## src/rtl/compound_sink_accumulator_if.sv

```systemverilog
// compound_sink_accumulator_if: command stream type plus the command/result handshake bundle.
package compound_pkg;
  localparam logic MODE_WR = 1'b0;
  localparam logic MODE_RD = 1'b1;
  typedef struct packed {
    logic mode;
    logic signed [31:0] x;
    logic y;
  } compound_t;
endpackage

interface compound_sink_accumulator_if #(parameter int ACC_W = 32);
  compound_pkg::compound_t b_in;
  logic b_in_sync;
  logic b_in_notify;
  logic [ACC_W-1:0] res_out;
  logic res_out_sync;
  logic res_out_notify;
  logic err_out;
  modport master (output b_in, b_in_sync, res_out_sync, input b_in_notify, res_out, res_out_notify, err_out);
  modport slave (input b_in, b_in_sync, res_out_sync, output b_in_notify, res_out, res_out_notify, err_out);
endinterface

```

## src/rtl/compound_sink_accumulator.sv

```systemverilog
// compound_sink_accumulator: FIFO-buffered command sink that accumulates writes and publishes the sum on reads.
module compound_sink_accumulator
  import compound_pkg::*;
#(
  parameter int DEPTH = 4,
  parameter int ACC_W = 32
) (
  input logic clk,
  input logic rst,
  compound_sink_accumulator_if.slave bus
);
  localparam int AW = $clog2(DEPTH);
  localparam logic [AW:0] FULL = (AW+1)'(DEPTH);
  localparam logic [1:0] IDLE = 2'd0, EXEC = 2'd1, EMIT = 2'd2;
  compound_t mem [DEPTH];
  compound_t cmd_q;
  logic [AW-1:0] wp, rp;
  logic [AW:0] count;
  logic [1:0] state;
  logic [ACC_W-1:0] acc, xs, sum;
  logic push, pop, ovf;
  assign bus.b_in_notify = count != FULL;
  assign push = bus.b_in_sync && bus.b_in_notify;
  assign pop = state == IDLE && count != '0;
  assign xs = ACC_W'($signed(cmd_q.x));
  assign sum = cmd_q.y ? acc - xs : acc + xs;
  // Add overflows when operands share a sign the result lacks; subtract when they differ.
  assign ovf = (cmd_q.y ? acc[ACC_W-1] != xs[ACC_W-1] : acc[ACC_W-1] == xs[ACC_W-1]) && sum[ACC_W-1] != acc[ACC_W-1];
  always_ff @(posedge clk)
    if (push) mem[wp] <= bus.b_in;
  always_ff @(posedge clk or posedge rst)
    if (rst) begin
      wp <= '0;
      rp <= '0;
      count <= '0;
      state <= IDLE;
      cmd_q <= '0;
      acc <= '0;
      bus.res_out <= '0;
      bus.res_out_notify <= 1'b0;
      bus.err_out <= 1'b0;
    end else begin
      if (push) wp <= wp + AW'(1);
      if (pop) rp <= rp + AW'(1);
      count <= count + (AW+1)'(push) - (AW+1)'(pop);
      case (state)
        IDLE: if (pop) begin
          cmd_q <= mem[rp];
          state <= EXEC;
        end
        EXEC: if (cmd_q.mode == MODE_RD) begin
          bus.res_out <= acc;
          bus.res_out_notify <= 1'b1;
          state <= EMIT;
        end else begin
          acc <= sum;
          if (ovf) bus.err_out <= 1'b1;
          state <= IDLE;
        end
        EMIT: if (bus.res_out_sync) begin
          bus.res_out_notify <= 1'b0;
          state <= IDLE;
        end
        default: state <= IDLE;
      endcase
    end
endmodule

```

## src/flat_wrapper.sv

```systemverilog
// flat-port wrapper written by rule: the top's interface ports become plain ports
module compound_sink_accumulator_flat import compound_pkg::*;
#(
  parameter int DEPTH = 4,
  parameter int ACC_W = 32
)
  (clk, rst, bus_b_in, bus_b_in_sync, bus_res_out_sync, bus_b_in_notify, bus_res_out, bus_res_out_notify, bus_err_out);
  compound_sink_accumulator_if #(.ACC_W(ACC_W)) bus_i ();
  input logic clk;
  input logic rst;
  input wire logic [$bits(bus_i.b_in)-1:0] bus_b_in;
  input wire logic [$bits(bus_i.b_in_sync)-1:0] bus_b_in_sync;
  input wire logic [$bits(bus_i.res_out_sync)-1:0] bus_res_out_sync;
  output wire logic [$bits(bus_i.b_in_notify)-1:0] bus_b_in_notify;
  output wire logic [$bits(bus_i.res_out)-1:0] bus_res_out;
  output wire logic [$bits(bus_i.res_out_notify)-1:0] bus_res_out_notify;
  output wire logic [$bits(bus_i.err_out)-1:0] bus_err_out;
  assign bus_i.b_in = bus_b_in;
  assign bus_i.b_in_sync = bus_b_in_sync;
  assign bus_i.res_out_sync = bus_res_out_sync;
  assign bus_b_in_notify = bus_i.b_in_notify;
  assign bus_res_out = bus_i.res_out;
  assign bus_res_out_notify = bus_i.res_out_notify;
  assign bus_err_out = bus_i.err_out;
  compound_sink_accumulator #(.DEPTH(DEPTH), .ACC_W(ACC_W)) u_core (.clk(clk), .rst(rst), .bus(bus_i));
endmodule
```

## config.mk

```make
export PLATFORM = ihp-sg13g2
export DESIGN_NAME = compound_sink_accumulator_flat
export DESIGN_NICKNAME = d
export VERILOG_FILES = /design/src/rtl/compound_sink_accumulator_if.sv /design/src/rtl/compound_sink_accumulator.sv /design/src/flat_wrapper.sv
export SDC_FILE = /design/constraint.sdc
export NUM_CORES = 1
export LEC_CHECK = 0
export BUFFER_PORTS_ARGS = -buffer_cell sg13g2_buf_2
export CORE_MARGIN = 20
export CORE_UTILIZATION = 40
export DETAILED_ROUTE_END_ITERATION = 6
export SYNTH_ARGS = -nofsm -noshare
export SYNTH_HDL_FRONTEND = slang
export SYNTH_SLANG_ARGS = --single-unit
```

## constraint.sdc

```tcl
create_clock -name clk -period 9.1 [get_ports clk]
set_input_delay 1.82 -clock clk [delete_from_list [all_inputs] [get_ports clk]]
set_output_delay 1.82 -clock clk [all_outputs]
set_load 0.02 [all_outputs]
```

==> results of run 1 <==
## per-layer routing
layer / part of all wire / vias to the layer above / global-route usage / wire (µm)
Metal4: 0.012 / 2 / 0.000373 / 480
Metal3: 0.47 / 95 / 0.109 / 18500
Metal2: 0.52 / 3913 / 0.154 / 20500
Metal1: - / 4777 / - / -
Metal5: 0.00023 / - / 0 / 9
## final cells by class
| type | count | area [µm²] |
|---|---|---|
| tie cells | 136 | 987 |
| clock buffers | 42 | 1690 |
| inverters | 43 | 240 |
| fillers | 3333 | 31000 |
| multi-input cells | 818 | 10800 |
| flip-flops and latches | 245 | 12000 |
| repair buffers | 159 | 1280 |
## sequential cells by signal (all words and copies together) (netlist names)
signal,count
u_core.acc,32
u_core.bus.err_out,1
u_core.bus.res_out_notify,1
u_core.cmd_q,2
u_core.wp,2
u_core.mem,136
u_core.xs,32
u_core.rp,2
u_core.state,2
u_core.count,3
u_core.bus.res_out,32
## worst max path at each step
stage                 start                 end  slack (ps)  cells past startpoint
2_1_floorplan           rst       u_core.acc[0]        5200                      1
3_5_place_dp   u_core.xs[1]  u_core.bus.err_out        5230                     16
6_report       u_core.xs[1]  u_core.bus.err_out        5220                     16
5_1_grt        u_core.xs[1]      u_core.acc[31]        4860                     16
4_1_cts        u_core.xs[1]  u_core.bus.err_out        5230                     16
3_3_place_gp   u_core.xs[1]  u_core.bus.err_out        5400                     16
## per-stage QoR
stage                      util  hold slack (ps)
after floorplan               -              270
final                     0.465              283
after detailed placement  0.436              276
after global routing      0.465              291
after global placement    0.436              276
after CTS                 0.465              284
## synth_stat cells
cell type and number:
sg13g2_xor2_1 15, sg13g2_nand4_1 10, sg13g2_nand2_2 2, sg13g2_nand2_1 92, sg13g2_or4_1 2, sg13g2_inv_1 42
sg13g2_a21oi_2 2, sg13g2_inv_4 1, sg13g2_or3_1 3, sg13g2_nor3_1 31, sg13g2_buf_2 7, sg13g2_nor4_2 6
sg13g2_buf_1 88, sg13g2_a22oi_1 15, sg13g2_buf_4 7, sg13g2_nand2b_1 18, sg13g2_or2_1 14, sg13g2_nor2_2 1
sg13g2_o21ai_1 72, sg13g2_dfrbpq_1 245, sg13g2_nor2_1 74, sg13g2_a21o_1 17, sg13g2_and4_1 5, sg13g2_a221oi_1 18
sg13g2_tiehi 1, sg13g2_and3_1 8, sg13g2_nand3b_1 9, sg13g2_nor4_1 8, sg13g2_mux2_1 193, sg13g2_a21oi_1 44
sg13g2_mux4_1 34, sg13g2_xnor2_1 85, sg13g2_nand3_1 17, sg13g2_and2_1 11, sg13g2_nor2b_1 12
## cells by family (layout without fill, tap and decap cells)
logic type                count (synthesis)  after routing  synth area share
and+or+nand+nor                         323            323             0.120
DFF                                     245            245             0.503
muxes                                   227            227             0.201
AOI/OAI and AO/OA                       168            168            0.0721
buffers and inverters                   145            244            0.0437
xor gates and xnor gates                100            100            0.0608
other                                     1            136          0.000304
## layout by cell type (no fill, tap or decap), types with 31 or more instances in the layout
cell type	netlist	layout
sg13g2_inv_1	42	42
sg13g2_nand2_1	92	92
sg13g2_nor2_1	74	74
sg13g2_buf_1	88	87
sg13g2_xnor2_1	85	85
sg13g2_mux4_1	34	34
sg13g2_buf_16	0	32
sg13g2_buf_2	7	72
sg13g2_nor3_1	31	31
sg13g2_o21ai_1	72	72
sg13g2_mux2_1	193	193
sg13g2_a21oi_1	44	44
sg13g2_dfrbpq_1	245	245
sg13g2_tiehi	1	136
==> impl_metrics.xml, run 1 <==
<?xml version="1.0" encoding="UTF-8"?>
<metrics>
  <group name="die">
    <metric name="n_tap_cell" unit="">0</metric>
    <metric name="floorplan.io_pins" unit="">73</metric>
    <metric name="rows" unit="">63</metric>
    <metric name="die_height" unit="µm">284</metric>
    <metric name="die-width" unit="µm">284</metric>
    <metric name="design.core.area" unit="µm²">58100</metric>
    <metric name="initial_utilization" unit="">0.411</metric>
    <metric name="die_outline_area" unit="µm²">80800</metric>
  </group>
  <group name="placement">
    <metric name="place_hpwl" unit="mm">30.6</metric>
    <metric name="numPortBuffers" unit="">72</metric>
    <metric name="dp.cells" unit="">1401</metric>
    <metric name="final_gp_congestion" unit="">0.480</metric>
    <metric name="placed_area" unit="µm²">25300</metric>
    <metric name="placement.setup.worst_slack" unit="ps">5230</metric>
  </group>
  <group name="critical_path">
    <metric name="end_of_the_worst_register_to_register_path" unit="">u_core.bus.err_out</metric>
    <metric name="cp_common_cell" unit="">sg13g2_nor4_2</metric>
    <metric name="timing.critical_path.slowest_cell_delay" unit="ps">360</metric>
    <metric name="arrival" unit="ps">4060</metric>
    <metric name="critical_path.max_fanout" unit="">8</metric>
    <metric name="cp_cell_sequence" unit="">nor4_2 &gt; nand3_1 &gt; or4_1 &gt; nor4_2 &gt; nand3_1 &gt; o21ai_1 &gt; xor2_1 &gt; nand2_1 &gt; a221oi_1 &gt; nor4_1 &gt; nor4_2 &gt; a22oi_1 &gt; mux2_1 &gt; nand3b_1 &gt; mux2_1 &gt; a21o_1</metric>
    <metric name="timing.rr.start" unit="">u_core.xs[1]</metric>
    <metric name="reg2reg_setup_slack" unit="ps">5220</metric>
    <metric name="critPathBufInv" unit="">0</metric>
    <metric name="end_kind" unit="">flip-flop</metric>
    <metric name="critPathRequiredTime" unit="ps">9280</metric>
    <metric name="worst_path_dominant_cell_family" unit="">simple AND/OR/NAND/NOR gates</metric>
    <metric name="worst-r2r-cell-count" unit="">16</metric>
    <metric name="cp-start-kind" unit="">flip-flop</metric>
    <metric name="slowest_stage" unit="">sg13g2_or4_1</metric>
    <metric name="timing_worst_setup_path_type" unit="">flip-flop to flip-flop</metric>
  </group>
  <group name="drt">
    <metric name="postRouteWirelength" unit="mm">39.5</metric>
    <metric name="dr.pass1.iters" unit="">4</metric>
    <metric name="routed_via_density" unit="">6.09</metric>
    <metric name="detailedRoute.firstIterationViolations" unit="">410</metric>
    <metric name="average_detailed_routed_wire_length_per_instance" unit="µm">27.4</metric>
    <metric name="via_count" unit="">8787</metric>
    <metric name="drcViolationCount" unit="">0</metric>
    <metric name="ant_nets" unit="">0</metric>
  </group>
  <group name="cts">
    <metric name="post_cts_resize_count" unit="">0</metric>
    <metric name="clock_tree.root_cell" unit="">sg13g2_buf_8</metric>
    <metric name="cts_post_setup_buffers_inserted" unit="">0</metric>
    <metric name="cts_tree" unit="">done</metric>
    <metric name="cts.sinks" unit="">245</metric>
    <metric name="ctsLongestPathBuffers" unit="">3</metric>
    <metric name="path_clk_slew" unit="ps">30</metric>
    <metric name="cts.hold.buffers_added" unit="">0</metric>
    <metric name="htree_num_levels" unit="">3</metric>
    <metric name="numCtsBuffers" unit="">40</metric>
    <metric name="clock_latency_late_sink" unit="ps">290</metric>
  </group>
  <group name="timing">
    <metric name="final_slew_viol_count" unit="">0</metric>
    <metric name="setup_repair_after_global_routing_missed_its_margin" unit="">no</metric>
    <metric name="fin_setup_tns" unit="ps">0</metric>
    <metric name="tightestPinTransition" unit="ps">645</metric>
    <metric name="maxClockFrequency" unit="GHz">0.257</metric>
    <metric name="timing.clock.skew" unit="ps">7.97</metric>
    <metric name="max_slew_margin" unit="">0.743</metric>
    <metric name="fanout_violations" unit="">0</metric>
    <metric name="final_critical_path_setup_slack" unit="ps">5220</metric>
    <metric name="timing.final.crit_share" unit="">0.427</metric>
    <metric name="hold_viol_final" unit="">0</metric>
    <metric name="period_needed" unit="ps">3880</metric>
    <metric name="setup_viol" unit="">0</metric>
  </group>
  <group name="synth">
    <metric name="total_standard_cell_area_after_synthesis" unit="µm²">23900</metric>
    <metric name="synth-seq-cells" unit="">245</metric>
    <metric name="area_share_of_the_leading_cell_type_in_the_synthesized_netlist" unit="">0.503</metric>
    <metric name="synth_sequential_area_ratio" unit="">0.503</metric>
    <metric name="syn_area_per_cell" unit="µm²">19.7</metric>
    <metric name="yosys.area.top_type" unit="">sg13g2_dfrbpq_1</metric>
    <metric name="synth_cell_type_count" unit="">35</metric>
    <metric name="synth.yosys.warnings" unit="">1</metric>
    <metric name="synthCells" unit="">1209</metric>
    <metric name="top_cells_by_area_synth" unit="">sg13g2_dfrbpq_1, sg13g2_mux2_1, sg13g2_mux4_1</metric>
  </group>
  <group name="run">
    <metric name="cap_viol_max_count" unit="">0</metric>
  </group>
  <group name="finish">
    <metric name="nets" unit="">1481</metric>
    <metric name="areaGrowthSynthToFinish" unit="%">13.2</metric>
    <metric name="post_route_cells_drive_above_1_share" unit="">0.0873</metric>
    <metric name="postLayoutCellArea" unit="µm²">27000</metric>
    <metric name="diodes_inserted" unit="">0</metric>
    <metric name="final_cells" unit="">1443</metric>
  </group>
  <group name="grt">
    <metric name="maximum_number_of_pins_on_one_net_before_global_route_repair" unit="">9</metric>
    <metric name="grt_first_pass_wirelength" unit="mm">62.9</metric>
    <metric name="groute.usage.overall" unit="">0.0647</metric>
    <metric name="globalRouteOverflowTotal" unit="">0</metric>
    <metric name="grt_antenna_before_repair" unit="">0</metric>
    <metric name="number_of_global_route_vias_before_repair" unit="">9440</metric>
  </group>
  <group name="min_path">
    <metric name="min_path_cells" unit="">1</metric>
    <metric name="min_delay_path_class" unit="">flip-flop to flip-flop</metric>
    <metric name="hold_path_end" unit="">u_core.bus.err_out</metric>
    <metric name="hp-start" unit="">u_core.bus.err_out</metric>
  </group>
  <group name="run_status">
    <metric name="status" unit="">finished, final reports clean</metric>
  </group>
</metrics>
Power of run 1 is not shown: default switching activity piles up to over one toggle a cycle in this logic, so the estimate is an artifact.
==> run 2, diff against run 1 <==
ABC_AREA = 1   (was default)
clock period = 3.25 ns   (was 9.1 ns; I/O delays follow)
==> impl_metrics.xml, run 2 <==
<?xml version="1.0" encoding="UTF-8"?>
<metrics>
  <group name="run_status">
    <metric name="status" unit="">finished, final reports clean</metric>
  </group>
  <group name="synth">
    <metric name="synth-seq-cells" unit="">245</metric>
    <metric name="synth.yosys.warnings" unit="">1</metric>
    <metric name="synth_ff_type" unit="">sg13g2_dfrbpq_1</metric>
    <metric name="syn_area_per_cell" unit="µm²">15.2</metric>
    <metric name="total_standard_cell_area_after_synthesis" unit="µm²">22200</metric>
    <metric name="top_cells_by_area_synth" unit="">sg13g2_dfrbpq_1, sg13g2_o21ai_1, sg13g2_nand2_1</metric>
    <metric name="area_share_of_the_leading_cell_type_in_the_synthesized_netlist" unit="">0.540</metric>
    <metric name="yosys-top-cells-count" unit="">sg13g2_o21ai_1, sg13g2_nand2_1, sg13g2_dfrbpq_1, sg13g2_inv_1, sg13g2_nor2_1</metric>
    <metric name="synth_sequential_area_ratio" unit="">0.540</metric>
    <metric name="yosys.area.top_type" unit="">sg13g2_dfrbpq_1</metric>
    <metric name="synth_cell_type_count" unit="">28</metric>
    <metric name="synthCells" unit="">1465</metric>
    <metric name="synth_most_common_cell" unit="">sg13g2_o21ai_1</metric>
  </group>
  <group name="min_path">
    <metric name="min_delay_path_class" unit="">flip-flop to flip-flop</metric>
  </group>
  <group name="cts">
    <metric name="cts_tree" unit="">done</metric>
    <metric name="ctsLongestPathBuffers" unit="">3</metric>
    <metric name="clock_latency_late_sink" unit="ps">300</metric>
    <metric name="path_clk_slew" unit="ps">30</metric>
    <metric name="post_cts_resize_count" unit="">0</metric>
    <metric name="cts.sinks" unit="">245</metric>
    <metric name="htree_num_levels" unit="">3</metric>
    <metric name="clock_tree.root_cell" unit="">sg13g2_buf_8</metric>
    <metric name="cts.hold.buffers_added" unit="">0</metric>
    <metric name="numCtsBuffers" unit="">40</metric>
  </group>
  <group name="drt">
    <metric name="routed_wire_length_on_metal3" unit="mm">18.2</metric>
    <metric name="detail_route.wirelength.metal2" unit="mm">18.8</metric>
    <metric name="routed_via_density" unit="">5.45</metric>
    <metric name="dr.pass1.iters" unit="">4</metric>
    <metric name="ant_nets" unit="">0</metric>
    <metric name="postRouteWirelength" unit="mm">37.3</metric>
    <metric name="average_detailed_routed_wire_length_per_instance" unit="µm">21.1</metric>
    <metric name="drcViolationCount" unit="">0</metric>
    <metric name="route.metal4.wl" unit="µm">289</metric>
    <metric name="detailedRoute.firstIterationViolations" unit="">329</metric>
    <metric name="via_count" unit="">9612</metric>
  </group>
  <group name="die">
    <metric name="design.core.area" unit="µm²">54200</metric>
    <metric name="floorplan.io_pins" unit="">73</metric>
    <metric name="die-width" unit="µm">276</metric>
    <metric name="die_outline_area" unit="µm²">76000</metric>
    <metric name="n_tap_cell" unit="">0</metric>
    <metric name="initial_utilization" unit="">0.410</metric>
    <metric name="rows" unit="">61</metric>
    <metric name="die_height" unit="µm">276</metric>
  </group>
  <group name="finish">
    <metric name="final_common_cell" unit="">sg13g2_o21ai_1</metric>
    <metric name="largest_register" unit="">u_core.mem</metric>
    <metric name="most_frequent_cells_in_the_layout" unit="">sg13g2_o21ai_1, sg13g2_nand2_1, sg13g2_dfrbpq_1, sg13g2_inv_1, sg13g2_tiehi</metric>
    <metric name="diodes_inserted" unit="">0</metric>
    <metric name="post_route_cells_drive_above_1_share" unit="">0.0867</metric>
    <metric name="largest_register_ff_count" unit="">136</metric>
    <metric name="nets" unit="">1803</metric>
    <metric name="fill_cells" unit="">3214</metric>
    <metric name="areaGrowthSynthToFinish" unit="%">16.6</metric>
  </group>
  <group name="timing">
    <metric name="final_slew_viol_count" unit="">0</metric>
    <metric name="timing.final.crit_share" unit="">0.902</metric>
    <metric name="fanout_violations" unit="">0</metric>
    <metric name="timing.clock.skew" unit="ps">9.27</metric>
    <metric name="fin_setup_tns" unit="ps">0</metric>
    <metric name="max_slew_margin" unit="">0.848</metric>
    <metric name="period_needed" unit="ps">2930</metric>
    <metric name="maxClockFrequency" unit="GHz">0.341</metric>
    <metric name="setup_repair_after_global_routing_missed_its_margin" unit="">no</metric>
    <metric name="setup_viol" unit="">0</metric>
    <metric name="hold_viol_final" unit="">0</metric>
    <metric name="tightestPinTransition" unit="ps">381</metric>
  </group>
  <group name="placement">
    <metric name="place_hpwl" unit="mm">29.4</metric>
    <metric name="numPortBuffers" unit="">72</metric>
    <metric name="final_gp_congestion" unit="">0.485</metric>
  </group>
  <group name="critical_path">
    <metric name="arrival" unit="ps">3110</metric>
    <metric name="slowest_stage" unit="">sg13g2_dfrbpq_1</metric>
    <metric name="critical_path.max_fanout" unit="">4</metric>
    <metric name="reg2reg_setup_slack" unit="ps">320</metric>
    <metric name="timing.critical_path.slowest_cell_delay" unit="ps">200</metric>
    <metric name="end_kind" unit="">flip-flop</metric>
    <metric name="cp_common_cell" unit="">sg13g2_nand2_2</metric>
    <metric name="critPathRequiredTime" unit="ps">3430</metric>
    <metric name="cp-start-kind" unit="">flip-flop</metric>
    <metric name="timing_worst_setup_path_type" unit="">flip-flop to flip-flop</metric>
  </group>
  <group name="grt">
    <metric name="maximum_number_of_pins_on_one_net_before_global_route_repair" unit="">9</metric>
    <metric name="number_of_global_route_vias_before_repair" unit="">10000</metric>
    <metric name="grt_antenna_before_repair" unit="">0</metric>
    <metric name="globalRouteOverflowTotal" unit="">0</metric>
    <metric name="groute.usage.overall" unit="">0.0643</metric>
    <metric name="grt_first_pass_wirelength" unit="mm">60.0</metric>
  </group>
  <group name="run">
    <metric name="cap_viol_max_count" unit="">0</metric>
  </group>
</metrics>
[run 2: cell families after synthesis]
family	Yosys count	synth area share
buffers and inverters	241	0.0664
xor gates and xnor gates	68	0.0444
AOI/OAI and AO/OA	398	0.163
muxes	13	0.0106
DFF	245	0.540
and+or+nand+nor	499	0.175
other	1	0.000327
[run 2: final timing paths]
path,start,end,depth (start not counted)
max in group asynchronous,rst,u_core.acc[19],5
setup / recovery,u_core.xs[1],u_core.bus.err_out,29
setup reg to reg,u_core.xs[1],u_core.bus.err_out,29
hold / removal,u_core.wp[0],u_core.wp[0],1
hold reg to reg,u_core.wp[0],u_core.wp[0],1
min in group asynchronous,rst,u_core.acc[6],3
[run 2: critical path: cells and delay by family, from the launching register on]
kind	cells	cell delay (ps)
XOR/XNOR	1	110
buffers and inverters	2	170
flip-flops	1	200
AND/OR/NAND/NOR	26	2340
[run 2: per-layer routing]
metal,GRT usage,share of wire,up-vias
Metal1,-,-,5389
Metal2,0.142,0.50,4158
Metal3,0.117,0.49,65
Metal4,0,0.0078,0
Metal5,0,0,-
[run 2: final cells by class]
cell class / instances / area (µm²) / area share
inverter: 164 / 900 / 0.0347
sequential: 245 / 12000 / 0.463
multi-input combinational: 978 / 8730 / 0.337
clock buffer: 42 / 1690 / 0.0651
timing repair buffer: 200 / 1600 / 0.0618
tie: 136 / 987 / 0.0381
[run 2: timing repair]
| item | in CTS | in global routing |
|---|---|---|
| setup buffers | 0 | 1 |
| setup endpoints to repair | 0 | 3 |
| hold endpoints to repair | 0 | 0 |
[run 2: per-stage QoR]
stage               setup slack, ps  hold slack, ps  cell area (µm²)  utilization  std cells
global route                   9.20             293            25900        0.478       1765
CTS                             269             280            25900        0.478       1764
global placement                359             272            24200        0.446       1722
detailed placement              285             278            24200        0.446       1722
finish                          318             277            25900        0.478       1765
floorplan                       520             260            23200            -       1600
Power of run 2 is left out for the same reason.
